## src/rtl/cpu_pkg.sv

```systemverilog
// Shared decode definitions for the operand stage and execute: opcodes, field
// positions, the decoded instruction record and the decode function.
package cpu_pkg;

  localparam int INSTR_W   = 16;
  localparam int OP_MSB    = 15;
  localparam int OP_LSB    = 12;
  localparam int F11_LSB   = 9;
  localparam int F8_LSB    = 6;
  localparam int F5_LSB    = 3;
  localparam int FUNCT_LSB = 0;
  localparam int FUNCT_W   = 3;
  localparam int REG_W     = 3;
  localparam int IMM_W     = 6;

  typedef enum logic [3:0] {
    OP_RTYPE = 4'd0,
    OP_ADDI  = 4'd1,
    OP_ANDI  = 4'd2,
    OP_ORI   = 4'd3,
    OP_LW    = 4'd4,
    OP_SW    = 4'd5,
    OP_BEQ   = 4'd6,
    OP_J     = 4'd7
  } opcode_t;

  typedef struct packed {
    logic [3:0]              op;
    logic [FUNCT_W-1:0]      funct;
    logic                    we;
    logic [REG_W-1:0]        dest;
    logic [REG_W-1:0]        src1;
    logic [REG_W-1:0]        src2;
    logic                    use1;
    logic                    use2;
    logic signed [IMM_W-1:0] imm;
    logic                    illegal;
  } decoded_t;

  function automatic decoded_t decode(input logic [INSTR_W-1:0] instr);
    decoded_t         d;
    logic [REG_W-1:0] f11;
    logic [REG_W-1:0] f8;
    logic [REG_W-1:0] f5;
    f11     = instr[F11_LSB +: REG_W];
    f8      = instr[F8_LSB +: REG_W];
    f5      = instr[F5_LSB +: REG_W];
    d       = '0;
    d.op    = instr[OP_MSB:OP_LSB];
    d.funct = instr[FUNCT_LSB +: FUNCT_W];
    d.imm   = instr[IMM_W-1:0];
    case (instr[OP_MSB:OP_LSB])
      OP_RTYPE: begin
        d.src1 = f8;  d.use1 = 1'b1;
        d.src2 = f5;  d.use2 = 1'b1;
        d.dest = f11; d.we   = 1'b1;
      end
      OP_ADDI, OP_ANDI, OP_ORI, OP_LW: begin
        d.src1 = f8;  d.use1 = 1'b1;
        d.dest = f11; d.we   = 1'b1;
      end
      OP_SW, OP_BEQ: begin
        d.src1 = f8;  d.use1 = 1'b1;
        d.src2 = f11; d.use2 = 1'b1;
      end
      OP_J: ;
      default: d.illegal = 1'b1;
    endcase
    return d;
  endfunction

endpackage

```

## src/rtl/operand_stage_if.sv

```systemverilog
// Bus bundle around the operand stage: fetch handshake, register-file read
// ports, writeback, flush and the execute payload.
interface operand_stage_if
  import cpu_pkg::*;
#(
  parameter int n = 16,
  parameter int r = 3
);
  logic               in_valid;
  logic [INSTR_W-1:0] in_instr;
  logic               in_ready;
  logic [r-1:0]       ra1;
  logic [r-1:0]       ra2;
  logic [n-1:0]       rd1;
  logic [n-1:0]       rd2;
  logic               wb_we;
  logic [r-1:0]       wb_addr;
  logic [n-1:0]       wb_data;
  logic               flush;
  logic               out_valid;
  logic               out_ready;
  logic [3:0]         out_op;
  logic [FUNCT_W-1:0] out_funct;
  logic               out_we;
  logic [r-1:0]       out_dest;
  logic [n-1:0]       out_a;
  logic [n-1:0]       out_b;
  logic [n-1:0]       out_imm;
  logic               out_illegal;

  modport master (
    output in_valid, in_instr, rd1, rd2, wb_we, wb_addr, wb_data, flush, out_ready,
    input  in_ready, ra1, ra2, out_valid, out_op, out_funct, out_we, out_dest,
           out_a, out_b, out_imm, out_illegal
  );

  modport slave (
    input  in_valid, in_instr, rd1, rd2, wb_we, wb_addr, wb_data, flush, out_ready,
    output in_ready, ra1, ra2, out_valid, out_op, out_funct, out_we, out_dest,
           out_a, out_b, out_imm, out_illegal
  );
endinterface

```

## src/rtl/operand_stage_scoreboard.sv

```systemverilog
// In-flight writer tracking: one pending bit per register, set on issue,
// cleared on writeback or when the held writer is flushed.
module operand_stage_scoreboard #(
  parameter int r = 3
) (
  input  logic              clock,
  input  logic              reset_n,
  input  logic              set_en,
  input  logic [r-1:0]      set_addr,
  input  logic              clr_en,
  input  logic [r-1:0]      clr_addr,
  input  logic              flush_en,
  input  logic [r-1:0]      flush_addr,
  output logic [(1<<r)-1:0] pending
);
  logic [(1<<r)-1:0] pending_nxt;

  // Set is applied last so a new writer wins over a retiring one to the same register.
  always_comb begin
    pending_nxt = pending;
    if (clr_en)   pending_nxt[clr_addr]   = 1'b0;
    if (flush_en) pending_nxt[flush_addr] = 1'b0;
    if (set_en)   pending_nxt[set_addr]   = 1'b1;
    pending_nxt[0] = 1'b0;
  end

  always_ff @(posedge clock) begin
    if (!reset_n) pending <= '0;
    else          pending <= pending_nxt;
  end
endmodule

```

## src/rtl/operand_stage.sv

```systemverilog
// Decode/operand-fetch stage: decodes fetch instructions, reads and bypasses
// operands, stalls on scoreboard hazards and registers the payload for execute.
module operand_stage
  import cpu_pkg::*;
#(
  parameter int n = 16,
  parameter int r = 3
) (
  input logic            clock,
  input logic            reset_n,
  operand_stage_if.slave bus
);
  decoded_t              dec_p0;
  logic [r-1:0]          src1_p0;
  logic [r-1:0]          src2_p0;
  logic [r-1:0]          dest_p0;
  logic signed [n-1:0]   imm_p0;
  logic [(1<<r)-1:0]     pending;
  logic                  hazard;
  logic                  accept;

  logic                  vld_p1;
  logic [3:0]            op_p1;
  logic [FUNCT_W-1:0]    funct_p1;
  logic                  we_p1;
  logic [r-1:0]          dest_p1;
  logic signed [n-1:0]   a_p1;
  logic signed [n-1:0]   b_p1;
  logic signed [n-1:0]   imm_p1;
  logic                  illegal_p1;

  // Pending writer only blocks if it is not retiring on this very cycle.
  function automatic logic blocked(input logic [r-1:0] addr);
    return pending[addr] & ~(bus.wb_we & (bus.wb_addr == addr));
  endfunction

  function automatic logic [n-1:0] sel_operand(input logic [r-1:0] addr,
                                               input logic [n-1:0] rd);
    if (addr == '0)                           return '0;
    else if (bus.wb_we && bus.wb_addr == addr) return bus.wb_data;
    else                                      return rd;
  endfunction

  // ---- stage p0: decode, read addresses, hazard, accept ----
  assign dec_p0  = decode(bus.in_instr);
  assign src1_p0 = dec_p0.use1 ? r'(dec_p0.src1) : '0;
  assign src2_p0 = dec_p0.use2 ? r'(dec_p0.src2) : '0;
  assign dest_p0 = dec_p0.we   ? r'(dec_p0.dest) : '0;
  assign imm_p0  = {{(n-IMM_W){dec_p0.imm[IMM_W-1]}}, dec_p0.imm};

  assign bus.ra1 = src1_p0;
  assign bus.ra2 = src2_p0;

  // Unused fields decode to register 0, whose pending bit is never set.
  assign hazard       = blocked(src1_p0) | blocked(src2_p0) | blocked(dest_p0);
  assign bus.in_ready = reset_n & ~bus.flush & ~hazard & (~vld_p1 | bus.out_ready);
  assign accept       = bus.in_valid & bus.in_ready;

  operand_stage_scoreboard #(.r(r)) u_sb (
    .clock      (clock),
    .reset_n    (reset_n),
    .set_en     (accept & dec_p0.we & (dest_p0 != '0)),
    .set_addr   (dest_p0),
    .clr_en     (bus.wb_we),
    .clr_addr   (bus.wb_addr),
    .flush_en   (bus.flush & vld_p1 & we_p1),
    .flush_addr (dest_p1),
    .pending    (pending)
  );

  // ---- stage p1: execute payload ----
  always_ff @(posedge clock) begin
    if (!reset_n) begin
      vld_p1     <= 1'b0;
      op_p1      <= '0;
      funct_p1   <= '0;
      we_p1      <= 1'b0;
      dest_p1    <= '0;
      a_p1       <= '0;
      b_p1       <= '0;
      imm_p1     <= '0;
      illegal_p1 <= 1'b0;
    end else if (bus.flush) begin
      vld_p1     <= 1'b0;
    end else if (accept) begin
      vld_p1     <= 1'b1;
      op_p1      <= dec_p0.op;
      funct_p1   <= dec_p0.funct;
      we_p1      <= dec_p0.we;
      dest_p1    <= dest_p0;
      a_p1       <= sel_operand(src1_p0, bus.rd1);
      b_p1       <= sel_operand(src2_p0, bus.rd2);
      imm_p1     <= imm_p0;
      illegal_p1 <= dec_p0.illegal;
    end else if (bus.out_ready) begin
      vld_p1     <= 1'b0;
    end
  end

  assign bus.out_valid   = vld_p1;
  assign bus.out_op      = op_p1;
  assign bus.out_funct   = funct_p1;
  assign bus.out_we      = we_p1;
  assign bus.out_dest    = dest_p1;
  assign bus.out_a       = a_p1;
  assign bus.out_b       = b_p1;
  assign bus.out_imm     = imm_p1;
  assign bus.out_illegal = illegal_p1;
endmodule

```

## src/flat_wrapper.sv

```systemverilog
// flat-port wrapper written by rule: the top's interface ports become plain ports
module operand_stage_flat import cpu_pkg::*;
#(
  parameter int n = 16,
  parameter int r = 3
)
  (clock, reset_n, bus_in_valid, bus_in_instr, bus_rd1, bus_rd2, bus_wb_we, bus_wb_addr, bus_wb_data, bus_flush, bus_out_ready, bus_in_ready, bus_ra1, bus_ra2, bus_out_valid, bus_out_op, bus_out_funct, bus_out_we, bus_out_dest, bus_out_a, bus_out_b, bus_out_imm, bus_out_illegal);
  operand_stage_if #(.n(n), .r(r)) bus_i ();
  input logic clock;
  input logic reset_n;
  input wire logic [$bits(bus_i.in_valid)-1:0] bus_in_valid;
  input wire logic [$bits(bus_i.in_instr)-1:0] bus_in_instr;
  input wire logic [$bits(bus_i.rd1)-1:0] bus_rd1;
  input wire logic [$bits(bus_i.rd2)-1:0] bus_rd2;
  input wire logic [$bits(bus_i.wb_we)-1:0] bus_wb_we;
  input wire logic [$bits(bus_i.wb_addr)-1:0] bus_wb_addr;
  input wire logic [$bits(bus_i.wb_data)-1:0] bus_wb_data;
  input wire logic [$bits(bus_i.flush)-1:0] bus_flush;
  input wire logic [$bits(bus_i.out_ready)-1:0] bus_out_ready;
  output wire logic [$bits(bus_i.in_ready)-1:0] bus_in_ready;
  output wire logic [$bits(bus_i.ra1)-1:0] bus_ra1;
  output wire logic [$bits(bus_i.ra2)-1:0] bus_ra2;
  output wire logic [$bits(bus_i.out_valid)-1:0] bus_out_valid;
  output wire logic [$bits(bus_i.out_op)-1:0] bus_out_op;
  output wire logic [$bits(bus_i.out_funct)-1:0] bus_out_funct;
  output wire logic [$bits(bus_i.out_we)-1:0] bus_out_we;
  output wire logic [$bits(bus_i.out_dest)-1:0] bus_out_dest;
  output wire logic [$bits(bus_i.out_a)-1:0] bus_out_a;
  output wire logic [$bits(bus_i.out_b)-1:0] bus_out_b;
  output wire logic [$bits(bus_i.out_imm)-1:0] bus_out_imm;
  output wire logic [$bits(bus_i.out_illegal)-1:0] bus_out_illegal;
  assign bus_i.in_valid = bus_in_valid;
  assign bus_i.in_instr = bus_in_instr;
  assign bus_i.rd1 = bus_rd1;
  assign bus_i.rd2 = bus_rd2;
  assign bus_i.wb_we = bus_wb_we;
  assign bus_i.wb_addr = bus_wb_addr;
  assign bus_i.wb_data = bus_wb_data;
  assign bus_i.flush = bus_flush;
  assign bus_i.out_ready = bus_out_ready;
  assign bus_in_ready = bus_i.in_ready;
  assign bus_ra1 = bus_i.ra1;
  assign bus_ra2 = bus_i.ra2;
  assign bus_out_valid = bus_i.out_valid;
  assign bus_out_op = bus_i.out_op;
  assign bus_out_funct = bus_i.out_funct;
  assign bus_out_we = bus_i.out_we;
  assign bus_out_dest = bus_i.out_dest;
  assign bus_out_a = bus_i.out_a;
  assign bus_out_b = bus_i.out_b;
  assign bus_out_imm = bus_i.out_imm;
  assign bus_out_illegal = bus_i.out_illegal;
  operand_stage #(.n(n), .r(r)) u_core (.clock(clock), .reset_n(reset_n), .bus(bus_i));
endmodule
```

## config.mk

```make
export PLATFORM = asap7
export DESIGN_NAME = operand_stage_flat
export DESIGN_NICKNAME = d
export VERILOG_FILES = /design/src/rtl/cpu_pkg.sv /design/src/rtl/operand_stage_if.sv /design/src/rtl/operand_stage_scoreboard.sv /design/src/rtl/operand_stage.sv /design/src/flat_wrapper.sv
export SDC_FILE = /design/constraint.sdc
export NUM_CORES = 1
export LEC_CHECK = 0
export BUFFER_PORTS_ARGS = -buffer_cell BUFx2_ASAP7_75t_R
export CORE_MARGIN = 1
export CORE_UTILIZATION = 40
export CORNER = BC
export DETAILED_ROUTE_END_ITERATION = 7
export PLACE_DENSITY = 0.66
export SYNTH_ARGS = -nofsm -noshare
export SYNTH_HDL_FRONTEND = slang
export SYNTH_HIERARCHICAL = 1
export SYNTH_MINIMUM_KEEP_SIZE = 0
export SYNTH_SLANG_ARGS = --single-unit
```

## constraint.sdc

```tcl
# times in ps, capacitances in fF
create_clock -name clock -period 391 [get_ports clock]
set_clock_uncertainty 5 [all_clocks]
set_input_delay 58.65 -clock clock [delete_from_list [all_inputs] [get_ports clock]]
set_output_delay 58.65 -clock clock [all_outputs]
set_load 1 [all_outputs]
```

# --- Yosys cells after proc, flatten, opt, wreduce, memory -nomap -nowiden ---
# Cells that the tools add are included.
totals:
  regBits: 59
  in_bits: 73
  out_inout_bits: 68
  word_cells: 105
classes:
  order_cmp: 8
  n_eq_ne: 10
  mux: 30
  bitwise: 29
  n_reduce_logical: 17
ops:
  columns: ["cell", "n"]
  rows:
  - ["two-way mux 16 bit", 4]
  - ["two-way mux 8 bit", 3]
  - ["< comparator 3 x 4 -> 1 bit, second input constant", 5]
  - ["bitwise AND 8 bit", 2]
  - ["equality test 4 x 3 -> 1 bit, second input constant", 4]
  - ["NOT 8 bit", 2]
  - ["bitwise AND 1 bit", 14]
  - ["two-way mux 3 bit", 4]
  - ["two-way mux 1 bit", 11]
  - ["binary-select mux 1 bit (select 3 bit)", 3]
  - ["demux 1 bit (select 3 bit)", 3]
  - ["equality test 3 bit", 3]
  - [">= comparator 3 x 1 -> 1 bit, second input constant", 3]
  - ["equality test 4 x 2 -> 1 bit, second input constant", 2]
  - ["bitwise OR 8 bit", 1]
  - ["OR reduction 8 bit", 1]
  - ["NOT 1 bit", 7]
  - ["OR reduction 7 bit", 1]
  - ["zero test 3 bit", 2]
  - ["one-hot mux 3 bit (2 select lines)", 1]
  - ["logical AND 1 bit", 5]
  - ["OR reduction 5 bit", 1]
  - ["equality test 4 x 1 -> 1 bit, second input constant", 1]
  - ["zero test 4 bit", 1]
  - ["7 further kinds", 10]

# --- Logic depth before layout (Yosys ltp) ---
# Gate-level depths: netlist of run 1.
depth:
  depth_word: 17
  depth_mapped: 13
  depth_no_buf: 11

# --- By module ---
# The synthesis of run 1 kept the hierarchy.
modules_own_cells:
  columns: ["mod", "instances", "cells_per_inst", "area_per_inst_um2", "seq_area_each_um2"]
  rows:
  - ["operand_stage", 1, 475, 51.088, 13.705]
  - ["operand_stage_scoreboard", 1, 66, 7.334, 2.041]

# --- Worst setup path after synthesis of run 1 ---
# OpenSTA, ideal clock, no wires.
synth_timing:
  kind: "input -> register"
  startpoint: "in bus_in_instr[12]"
  endpoint: "reg u_core.u_sb.pending[6]"
  setup_time_ps: 15.2
  t_arrival_ps: 335.3
  slack_ps: 35.6
  cell_stages: 13
  path_buffers: 3
  path_cell_list: "BUFx3 BUFx4f NAND3x1 AO21x1 OA211x2 OR3x2 AO32x1 AOI211x1 BUFx2 AND3x1 AND2x2 AND4x2 AO31x2"
synth_via:
  elab_chain_len: 17
  elab_cells_between_ends: 53
synth_rtl:
  columns: ["element", "line", "rtl"]
  rows:
  - ["from (decl)", "flat_wrapper.sv:12", "input wire logic [$bits(bus_i.in_instr)-1:0] bus_in_instr;"]
  - ["parallel branches: the longest is 16 deep, another holds OR reduction 7 bit", null, null]
  - ["two-way mux 8 bit *", "operand_stage_scoreboard.sv:23", "if (set_en) pending_nxt[set_addr] = 1'b1;"]
  - ["to (signal assigned)", "operand_stage_scoreboard.sv:29", "else pending <= pending_nxt;"]
  - ["to (decl)", "operand_stage_scoreboard.sv:14", "output logic [(1<<r)-1:0] pending"]
# Every way passes the cells marked *. The select of a mux whose other input is x is not followed.
# A chain may end at the register's enable or synchronous reset.

# --- Final worst setup path of run 1 ---
layout_timing:
  startpoint: "in bus_in_instr[13]"
  endpoint: "out bus_in_ready"
layout_via:
  elab_chain_len: 13
  elab_cells_between_ends: 42
layout_rtl:
  columns: ["element", "line", "rtl"]
  rows:
  - ["parallel branches: the longest is 9 deep, another holds OR reduction 7 bit", null, null]
  - ["bitwise OR 1 bit *", "operand_stage.sv:55", "assign hazard = blocked(src1_p0) | blocked(src2_p0) | blocked(dest_p0);"]
  - ["NOT 1 bit *", "operand_stage.sv:56", "assign bus.in_ready = reset_n & ~bus.flush & ~hazard & (~vld_p1 | bus.out_ready);"]
  - ["bitwise AND 1 bit * (2 in series)", "operand_stage.sv:56", null]
  - ["to (decl)", "flat_wrapper.sv:20", "output wire logic [$bits(bus_i.in_ready)-1:0] bus_in_ready;"]
# Marks and branches as above.

==> results of run 1 <==
[sequential cells by signal, summed over array words and instances, names as in the netlist]
register	flops
u_core/bus.out_a	16
u_core/bus.out_b	16
u_core/bus.out_we	1
u_core/u_sb/pending	7
u_core/bus.out_dest	3
u_core/bus.out_op	4
u_core/bus.out_imm	4
u_core/bus.out_funct	2
u_core/bus.out_valid	1
[routing by layer]
layer | wire length, um | GRT usage, % | up-vias
M1 | - | - | 2008
M2 | 593 | 21.9 | 2660
M3 | 665 | 17.0 | 380
M4 | 185 | 3.38 | 79
M5 | 72 | 2.91 | 0
M6 | 0 | 0 | 0
M7 | 0 | 0 | -
[power groups by stage]
stage	sequential (mW)	clock, mW	combinational (mW)
after floorplan	0.220	0	0.0803
after detailed placement	0.220	0	0.108
after CTS	0.211	0.112	0.108
after global placement	0.220	0	0.108
final	0.211	0.110	0.109
after global routing	0.211	0.117	0.114
[logic make-up (layout without fill, tap and decap cells)]
family	count (synthesis)	after routing	share of synthesized area, %
xor+xnor	2	2	0.574
buf+inv	136	242	13.7
compound gates	119	119	23.2
flops	54	54	27.0
simple gates	229	229	35.5
other cells	1	1	0.0749
[worst register-to-register path: stages, from the launching register on]
cell	delay, ps
DFFHQNx1	42
INVx1	15
AND2x2	19
AO21x1	15
AO32x1	22
AO22x1	20
AO32x1	29
AOI211x1	16
BUFx3	44
AND3x1	40
OR2x2	15
[worst paths after layout]
kind | start | cells past startpoint | slack, ps | end
max | bus_in_instr[13] | 9 | 51 | bus_in_ready
max reg2reg | u_core/u_sb/pending[7] | 10 | 102 | u_core/bus.out_a[15]
min reg2reg | u_core/u_sb/pending[7] | 2 | 39 | u_core/u_sb/pending[7]
min | bus_in_instr[0] | 2 | 19 | u_core/bus.out_funct[0]
[placed cells by master (no fill, tap or decap), types with 7 or more instances in the layout]
| cell type | n |
|---|---|
| AO21x1 | 61 |
| BUFx2 | 140 |
| NAND2x1 | 14 |
| NOR2x1 | 8 |
| AND4x1 | 10 |
| INVx1 | 84 |
| DFFHQNx1 | 54 |
| AND2x2 | 62 |
| AND3x1 | 72 |
| OR4x1 | 11 |
| OR3x1 | 17 |
| AO31x2 | 7 |
| OA21x2 | 25 |
| OR2x2 | 22 |
[per-stage QoR]
stage | instance area (sq um) | utilization [%] | instances
floorplan | 58.4 | - | 541
global route | 68.5 | 47.8 | 735
global placement | 67.7 | 47.3 | 727
CTS | 68.5 | 47.8 | 735
finish | 68.5 | 47.8 | 735
detailed placement | 67.7 | 47.3 | 727
[final cells by class]
cell class	count	area, sq um
clock buffers	5	0.510
clock inverters	3	0.248
fillers	782	74.6
inverters	89	3.98
multi-input cells	350	34.7
flip-flops and latches	54	15.7
well taps	88	2.57
tie cells	1	0.0437
repair buffers	145	10.7
==> metrics, run 1 <==
drt pass-1 iters 4; CTS root buf BUFx4; vias per cell 6.98; DP HPWL 1170 um; post-synthesis cell count ~540; Req. time, crit path roughly 330 ps; total power 429 uW; internal power roughly 300 uW; Syn Area/Cell approximately 0.11 sq um; Slew Limit Fails 0; CP Capture Type output port; Synth top cells by count 84 x INVx1, 72 x AND3x1, 62 x AND2x2; CTS Sinks 54; Final Critical Period 340 ps; CORE AREA 143 sq um; Diodes inserted 0; post-route setup slack 51.4 ps; dpl ws roughly 34 ps; setup TNS 0 ps; count of final hold-check violations 0; Post-Syn Area roughly 58 sq um; first-pass GRT wire length roughly 2300 um; Synth area leaders DFFHQNx1 27%, AND3x1 11%, AND2x2 9.3%; Psw about 130 uW; Reg clk slew, reported paths about 23 ps; status finished, final reports clean; leak pwr roughly 47 nW; pin count of the biggest net entering global routing a little over 60; endpoints failing setup 0; via count 5127; crit-path leading delay family simple AND/OR/NAND/NOR gates; Final GP Congestion roughly 0.58; Syn Nets roughly 610; Cell Rows between 40 and 50; Worst path slowest cell OR3x1; Critical Path AT 276 ps; H-tree Lvls 2; sequential share of the synthesized area a little over a quarter; GRT overflow 0; Yosys Warn Count 34; most common cell in the netlist INVx1; Routed WL per cell between 2 and 2.5 um; die area just under 200 sq um; slowest cell delay on critical path approximately 37 ps; dominant synthesized flop cell DFFHQNx1; RSZ-0062 raised after global routing false; worst slew pin tran about 130 ps; Sw Ratio 30.5%; vias in the first global route approximately 4800; clock latency on the worst-skew pair roughly 46 ps; area leader, netlist DFFHQNx1; VDD IR-drop max 2150 uV; Pwr Density approximately 6300 nW/um^2; hold_ws roughly 19 ps; Final nets 719; initial detailed-routing violation count roughly 100; synthesis-to-layout area growth 17.2%; crit path cell chain BUFx2 > INVx1 > OR3x1 > AND4x1 > OR4x1 > OA211x2 > NAND2x1 > AND3x1 > BUFx2; chip width 14.1 um; relative slew slack about three fifths; CP most frequent cell BUFx2; GR Util All Layers just over 9%; Seq pwr share 49.2%; CP max FO 16; post-synthesis async set-or-reset flop share 0%; Num CTS Buffers 5; Post-DRT Antenna Nets 0; Worst setup SP type primary input; Hold Path Class primary input to flop; post-cts sizing count 0; Buffers on Ports between 100 and 150; Starting Density about two fifths; Crit path buffers/inverters 3; Max-Cap Viols 0; clk buf depth 2; critical path type primary input to output port; post-CTS setup buffer count 0; Seq cells post-synth 54; share of the synthesized area in the top cell type 27.0%; Final Cycle Share between 80 and 90%; proportion of power drawn by the clock network 25.5%; combinational power share 25.3%; synth unique cells 40; Die Span Y between 10 and 15 um; drc violations 0; hold buffers post-CTS 0; Max Clk Rate between 2000 and 3000 MHz; DRT Wirelength ~1500 um; CTS tree done; proportion of layout cells with a drive suffix above 1 between 40% and 50%; I/O pin cnt 141
(Power assumes the default switching activity.)
==> inputs of run 2 (changes only) <==
--- a/config.mk
+++ b/config.mk
@@ -13,6 +13,4 @@
 export PLACE_DENSITY = 0.66
 export SYNTH_ARGS = -nofsm -noshare
 export SYNTH_HDL_FRONTEND = slang
-export SYNTH_HIERARCHICAL = 1
-export SYNTH_MINIMUM_KEEP_SIZE = 0
 export SYNTH_SLANG_ARGS = --single-unit
==> metrics, run 2 <==
status finished, final reports clean (unchanged); Adder-Cell Fraction of Synth Area 0% (unchanged); area leader, netlist DFFHQNx1 (unchanged); post-synthesis xor/xnor area fraction 1.71% (was 0.574%); critical path type primary input to output port (unchanged); filler instances 783 (was 782); worst slew pin tran 111 ps (was 133 ps); register area 15.7 sq um (unchanged); Hold Path Class primary input to flop (unchanged); Max-Cap Viols 0 (unchanged); Max Clk Rate 2830 MHz (was 2940 MHz); leak pwr 44.2 nW (was 47.4 nW); die area 194 sq um (was 198 sq um); endpoints failing setup 0 (unchanged); Starting Density 41.3% (was 40.8%); Worst setup SP type primary input (unchanged); chip width 13.9 um (was 14.1 um); Reg2Reg Depth 7 (was 10); drt pass-1 iters 4 (unchanged); GRT overflow 0 (unchanged); Synth area leaders DFFHQNx1 28%, AND4x1 9.1%, AND2x2 8.9% (was DFFHQNx1 27%, AND3x1 11%, AND2x2 9.3%); Final Cycle Share 90.5% (was 86.9%); H-tree Lvls 2 (unchanged); GR Util All Layers 9.26% (was 9.22%); Diodes inserted 0 (unchanged); r2r setup slk 138 ps (was 102 ps); sequential share of the synthesized area 27.6% (was 27.0%); drc violations 0 (unchanged); dominant synthesized flop cell DFFHQNx1 (unchanged); Post-DRT Antenna Nets 0 (unchanged); Yosys Warn Count 1 (was 34); Final nets 682 (was 719); most common cell in the netlist INVx1 (unchanged); Pwr Density 6600 nW/um^2 (was 6270 nW/um^2); Compound-Gate Fraction of Synth Area 24.6% (was 23.2%); setup TNS 0 ps (unchanged); Die Span Y 13.9 um (was 14.1 um); Synth top cells by count 70 x INVx1, 58 x AND2x2, 58 x AO21x1 (was 84 x INVx1, 72 x AND3x1, 62 x AND2x2); Reg clk slew, reported paths 20 ps (was 23 ps); Final Critical Period 354 ps (was 340 ps); simple-gate share of the synthesized area 31.9% (was 35.5%); main combinational cell family by area after synthesis simple AND/OR/NAND/NOR gates (unchanged); relative slew slack 65.4% (was 58.3%); Routed WL per cell 2.17 um (was 2.06 um); area occupied by multi-input gates 33.2 sq um (was 34.7 sq um); post-cts sizing count 0 (unchanged); clk buf depth 2 (unchanged); via count 5003 (was 5127); share of the synthesized area in the top cell type 27.6% (was 27.0%); clock latency on the worst-skew pair 45 ps (was 46 ps); commonest non-fill, non-tap cells in the layout 142 x BUFx2, 70 x INVx1, 58 x AO21x1, 58 x AND2x2, 54 x DFFHQNx1 (was 140 x BUFx2, 84 x INVx1, 72 x AND3x1); initial detailed-routing violation count 121 (was 98); Critical Path AT 290 ps (was 276 ps); CP max FO 17 (was 16); Seq cells post-synth 54 (unchanged); count of final hold-check violations 0 (unchanged); Syn Area/Cell 0.112 sq um (was 0.108 sq um); post-CTS setup buffer count 0 (unchanged); synthesis-to-layout area growth 16.5% (was 17.2%); Hold Path Stages 2 (unchanged); Num CTS Buffers 5 (unchanged); Final GP Congestion 0.580 (was 0.575); Slew Limit Fails 0 (unchanged); total power 438 uW (was 429 uW); CORE AREA 138 sq um (was 143 sq um); dpl ws 29.0 ps (was 34.0 ps); Req. time, crit path 327 ps (about the same); RSZ-0062 raised after global routing false (unchanged); most common cell after layout, fill and taps aside BUFx2 (unchanged); vias in the first global route 4744 (was 4757); DRT Wirelength 1510 um (was 1520 um); VDD IR-drop max 1960 uV (was 2150 uV); Cell Rows 43 (was 44); Buffers on Ports 140 (unchanged); CTS tree done (unchanged); post-synthesis async set-or-reset flop share 0% (unchanged); post-synthesis cell count 509 (was 541); CP Capture Type output port (unchanged); DP HPWL 1170 um (about the same); hold buffers post-CTS 0 (unchanged); synth unique cells 35 (was 40); Post-Syn Area 57.0 sq um (was 58.4 sq um); proportion of layout cells with a drive suffix above 1 46.3% (was 45.9%); pin count of the biggest net entering global routing 56 (was 61); CTS Sinks 54 (unchanged); CTS root buf BUFx4 (unchanged); post-route setup slack 37.3 ps (was 51.4 ps); vias per cell 7.20 (was 6.98); I/O pin cnt 141 (unchanged); Syn Nets 582 (was 614); first-pass GRT wire length 2310 um (was 2320 um)
==> run 2: cell count changes after synthesis, sizes merged, moves of 10 or more <==
cell and change:
OR2 -16, AO21 +22, AND3 -58, INV -19
OA211 +10, AND5 +11, BUF +11, OA21 -19
AND4 +40
==> run 2: where the power goes <==
| part | total (mW) | internal [mW] | leakage [nW] | switching [mW] |
|---|---|---|---|---|
| Combinational | 0.120 | 0.0564 | 34.9 | 0.0637 |
| Clock | 0.102 | 0.0375 | 0.468 | 0.0641 |
| Sequential | 0.216 | 0.214 | 8.89 | 0.00187 |
| Total | 0.438 | 0.308 | 44.2 | 0.130 |
==> run 2: worst max-delay path: stages <==
cell and delay [ps]:
BUFx2 20, INVx1 15, AND4x1 25, OA31x2 34, XNOR2x1 42, AND4x1 27
AO221x1 24, AND4x1 25, BUFx2 15
==> run 2: logic make-up after synthesis <==
group,count (synthesis)
and+or+nand+nor,190
AOI/OAI and AO/OA,131
buffers and inverters,128
DFF,54
xor gates and xnor gates,6
==> run 2: path summary, 6_finish.rpt <==
path	from	end
setup reg to reg	u_core.u_sb.pending[7]	u_core.bus.out_op[3]
setup / recovery	bus_in_instr[13]	bus_in_ready
hold reg to reg	u_core.u_sb.pending[2]	u_core.u_sb.pending[2]
hold / removal	bus_in_instr[0]	u_core.bus.out_imm[0]
==> run 2: final cells by class <==
class	instances	share of cell area [%]
multi-input cells	327	50.0
flip-flops and latches	54	23.7
repair buffers	151	16.9
inverters	70	4.61
well taps	86	3.78
clock buffers	7	0.989
==> run 2: routing by layer <==
layer	global-route usage [%]	routed length (um)	up-vias
M7	0	0	-
M6	0	0	0
M5	3.25	68	0
M4	3.55	199	76
M3	17.5	682	385
M2	21.0	555	2572
M1	-	-	1970
==> run 2: per-stage QoR <==
step / hold WS, ps / std cells / area [sq um] / utilization, %
5_1_grt: 24.4 / 695 / 66.4 / 48.1
4_1_cts: 25.8 / 695 / 66.4 / 48.1
3_5_place_dp: 45.5 / 688 / 65.7 / 47.6
6_report: 27.6 / 695 / 66.4 / 48.1
3_3_place_gp: 45.0 / 688 / 65.7 / 47.6
2_1_floorplan: 40.7 / 509 / 57.0 / -
==> inputs of run 3 (changes only) <==
--- a/config.mk
+++ b/config.mk
@@ -11,6 +11,7 @@
 export CORNER = BC
 export DETAILED_ROUTE_END_ITERATION = 7
 export PLACE_DENSITY = 0.66
+export SETUP_SLACK_MARGIN = 40.0
 export SYNTH_ARGS = -nofsm -noshare
 export SYNTH_HDL_FRONTEND = slang
 export SYNTH_SLANG_ARGS = --single-unit
==> constraint.sdc (replaced) <==
# times in ps, capacitances in fF
create_clock -name clock -period 329 [get_ports clock]
set_clock_uncertainty 5 [all_clocks]
set_input_delay 49.35 -clock clock [delete_from_list [all_inputs] [get_ports clock]]
set_output_delay 49.35 -clock clock [all_outputs]
set_load 1 [all_outputs]
==> metrics, run 3 (synthesis results as in run 2) <==
status finished, final reports clean (unchanged); die area 194 sq um (unchanged); Slew Limit Fails 0 (unchanged); Worst path slowest cell OA31x2 (was XNOR2x1); GRT overflow 0 (unchanged); Worst setup SP type primary input (unchanged); Hold Path Class primary input to flop (unchanged); post-route setup slack 44.5 ps (was 37.3 ps); relative slew slack 73.2% (was 65.4%); Reg clk slew, reported paths 21 ps (was 20 ps); pin count of the biggest net entering global routing 42 (was 56); GR Util All Layers 9.43% (was 9.26%); clock latency on the worst-skew pair 44 ps (was 45 ps); synthesis-to-layout area growth 19.0% (was 16.5%); CORE AREA 138 sq um (unchanged); clk buf depth 2 (unchanged); via count 5082 (was 5003); Num CTS Buffers 5 (unchanged); M3 WL post-DR 690 um (was 682 um); DRT Wirelength 1540 um (was 1510 um); VDD IR-drop max 2530 uV (was 1960 uV); Max Clk Rate 3520 MHz; drc violations 0 (unchanged); worst slew pin tran 85.7 ps (was 111 ps); CP most frequent cell AND4x1 (unchanged); Critical Path AT 230 ps (was 290 ps); H-tree Lvls 2 (unchanged); CP max FO 11 (was 17); final non-filler cell area 67.8 sq um (was 66.4 sq um); slowest cell delay on critical path 28 ps (was 42 ps); Final GP Congestion 0.566 (was 0.580); Pwr Density 7760 nW/um^2 (was 6600 nW/um^2); hold buffers post-CTS 0 (unchanged); Req. time, crit path 275 ps (was 327 ps); Max-Cap Viols 0 (unchanged); total power 526 uW (was 438 uW); vias per cell 7.21 (was 7.20); critical path type primary input to output port (unchanged); commonest non-fill, non-tap cells in the layout 139 x BUFx2, 67 x INVx1, 58 x AO21x1, 58 x AND2x2, 54 x DFFHQNx1 (was 142 x BUFx2, 70 x INVx1, 58 x AO21x1, 58 x AND2x2, 54 x DFFHQNx1); endpoints failing setup 0 (unchanged); Buffers on Ports 140 (unchanged); Final Critical Period 284 ps; proportion of layout cells with a drive suffix above 1 48.5% (was 46.3%); CTS root buf BUFx4 (unchanged); RSZ-0062 raised after global routing false (unchanged); Final nets 692 (was 682); Starting Density 41.3% (unchanged); DP HPWL 1190 um (was 1170 um); Diodes inserted 0 (unchanged); vias in the first global route 4769 (was 4744); setup TNS 0 ps (unchanged); Routed WL per cell 2.19 um (was 2.17 um); chip width 13.9 um (unchanged); first-pass GRT wire length 2370 um (was 2310 um); dpl ws 14.0 ps (was 29.0 ps); CTS Sinks 54 (unchanged); count of final hold-check violations 0 (unchanged); initial detailed-routing violation count 133 (was 121); leak pwr 45.8 nW (was 44.2 nW); CP Capture Type output port (unchanged); Cell Rows 43 (unchanged); most common cell after layout, fill and taps aside BUFx2 (unchanged); length of routed wiring on M2 592 um (was 555 um); Final Cycle Share ~86%; CTS tree done (unchanged); crit path cell chain BUFx3 > INVx2 > AND3x2 > OA31x2 > XNOR2x1 > AND4x1 > AO221x2 > AND4x1 > BUFx2 (was BUFx2 > INVx1 > AND4x1 > OA31x2 > XNOR2x1 > AND4x1 > AO221x1 > AND4x1 > BUFx2); drt pass-1 iters 4 (unchanged); Die Span Y 13.9 um (unchanged); WL M4 177 um (was 199 um); Placed Area 66.0 sq um (was 65.7 sq um); Post-DRT Antenna Nets 0 (unchanged); I/O pin cnt 141 (unchanged)
[run 3: changes by cell type in the layout (fill, tap and decap cells not counted), sizes merged]
cell | previous run | this run
BUF | 158 | 167
OA31 | 3 | 4
[run 3: worst paths after layout]
kind,startpoint,end,slack [ps],cells past startpoint
min,bus_in_instr[1],u_core.bus.out_imm[1],19,2
min reg2reg,u_core.u_sb.pending[1],u_core.u_sb.pending[1],46,2
max reg2reg,u_core.u_sb.pending[7],u_core.bus.out_a[0],88,7
max,bus_in_instr[14],bus_in_ready,45,9
[run 3: worst max-delay path, delay by kind of cell]
| family | cells | cell delay [ps] |
|---|---|---|
| compound gates | 2 | 46 |
| simple gates | 3 | 71 |
| buf+inv | 3 | 41 |
| xor+xnor | 1 | 19 |
[run 3: report_power, final]
part,internal (mW),switching (mW)
Clock,0.0446,0.0745
Sequential,0.255,0.00224
Combinational,0.0715,0.0785
Total,0.371,0.155
[run 3: cell type report]
cell class / instances / area [sq um]
clock buffers: 7 / 0.656
fillers: 812 / 70.2
inverters: 70 / 3.13
multi-input cells: 328 / 33.5
flip-flops and latches: 54 / 15.7
well taps: 86 / 2.51
repair buffers: 160 / 12.2
[run 3: metal layers]
metal | global-route usage, % | part of all wire, %
M2 | 21.6 | 38
M3 | 17.8 | 45
M4 | 3.28 | 11
M5 | 3.55 | 5.3
M6 | 0 | 0
M7 | 0 | 0
[run 3: repair_timing]
| item | CTS | global route |
|---|---|---|
| pin swaps | 2 | 3 |
| endpoints found under the setup margin | 1 | 1 |
| setup buffers | 6 | 2 |
| cloned | 1 | 0 |
| endpoints found under the hold margin | 0 | 0 |
| resized for setup | 4 | 5 |
[run 3: through the flow]
stage	util, %	cells	hold slack [ps]
after global routing	49.1	705	17.0
after CTS	48.9	703	18.2
final	49.1	705	18.7
after floorplan	-	509	40.7
after detailed placement	47.9	689	45.5
after global placement	47.9	689	45.6
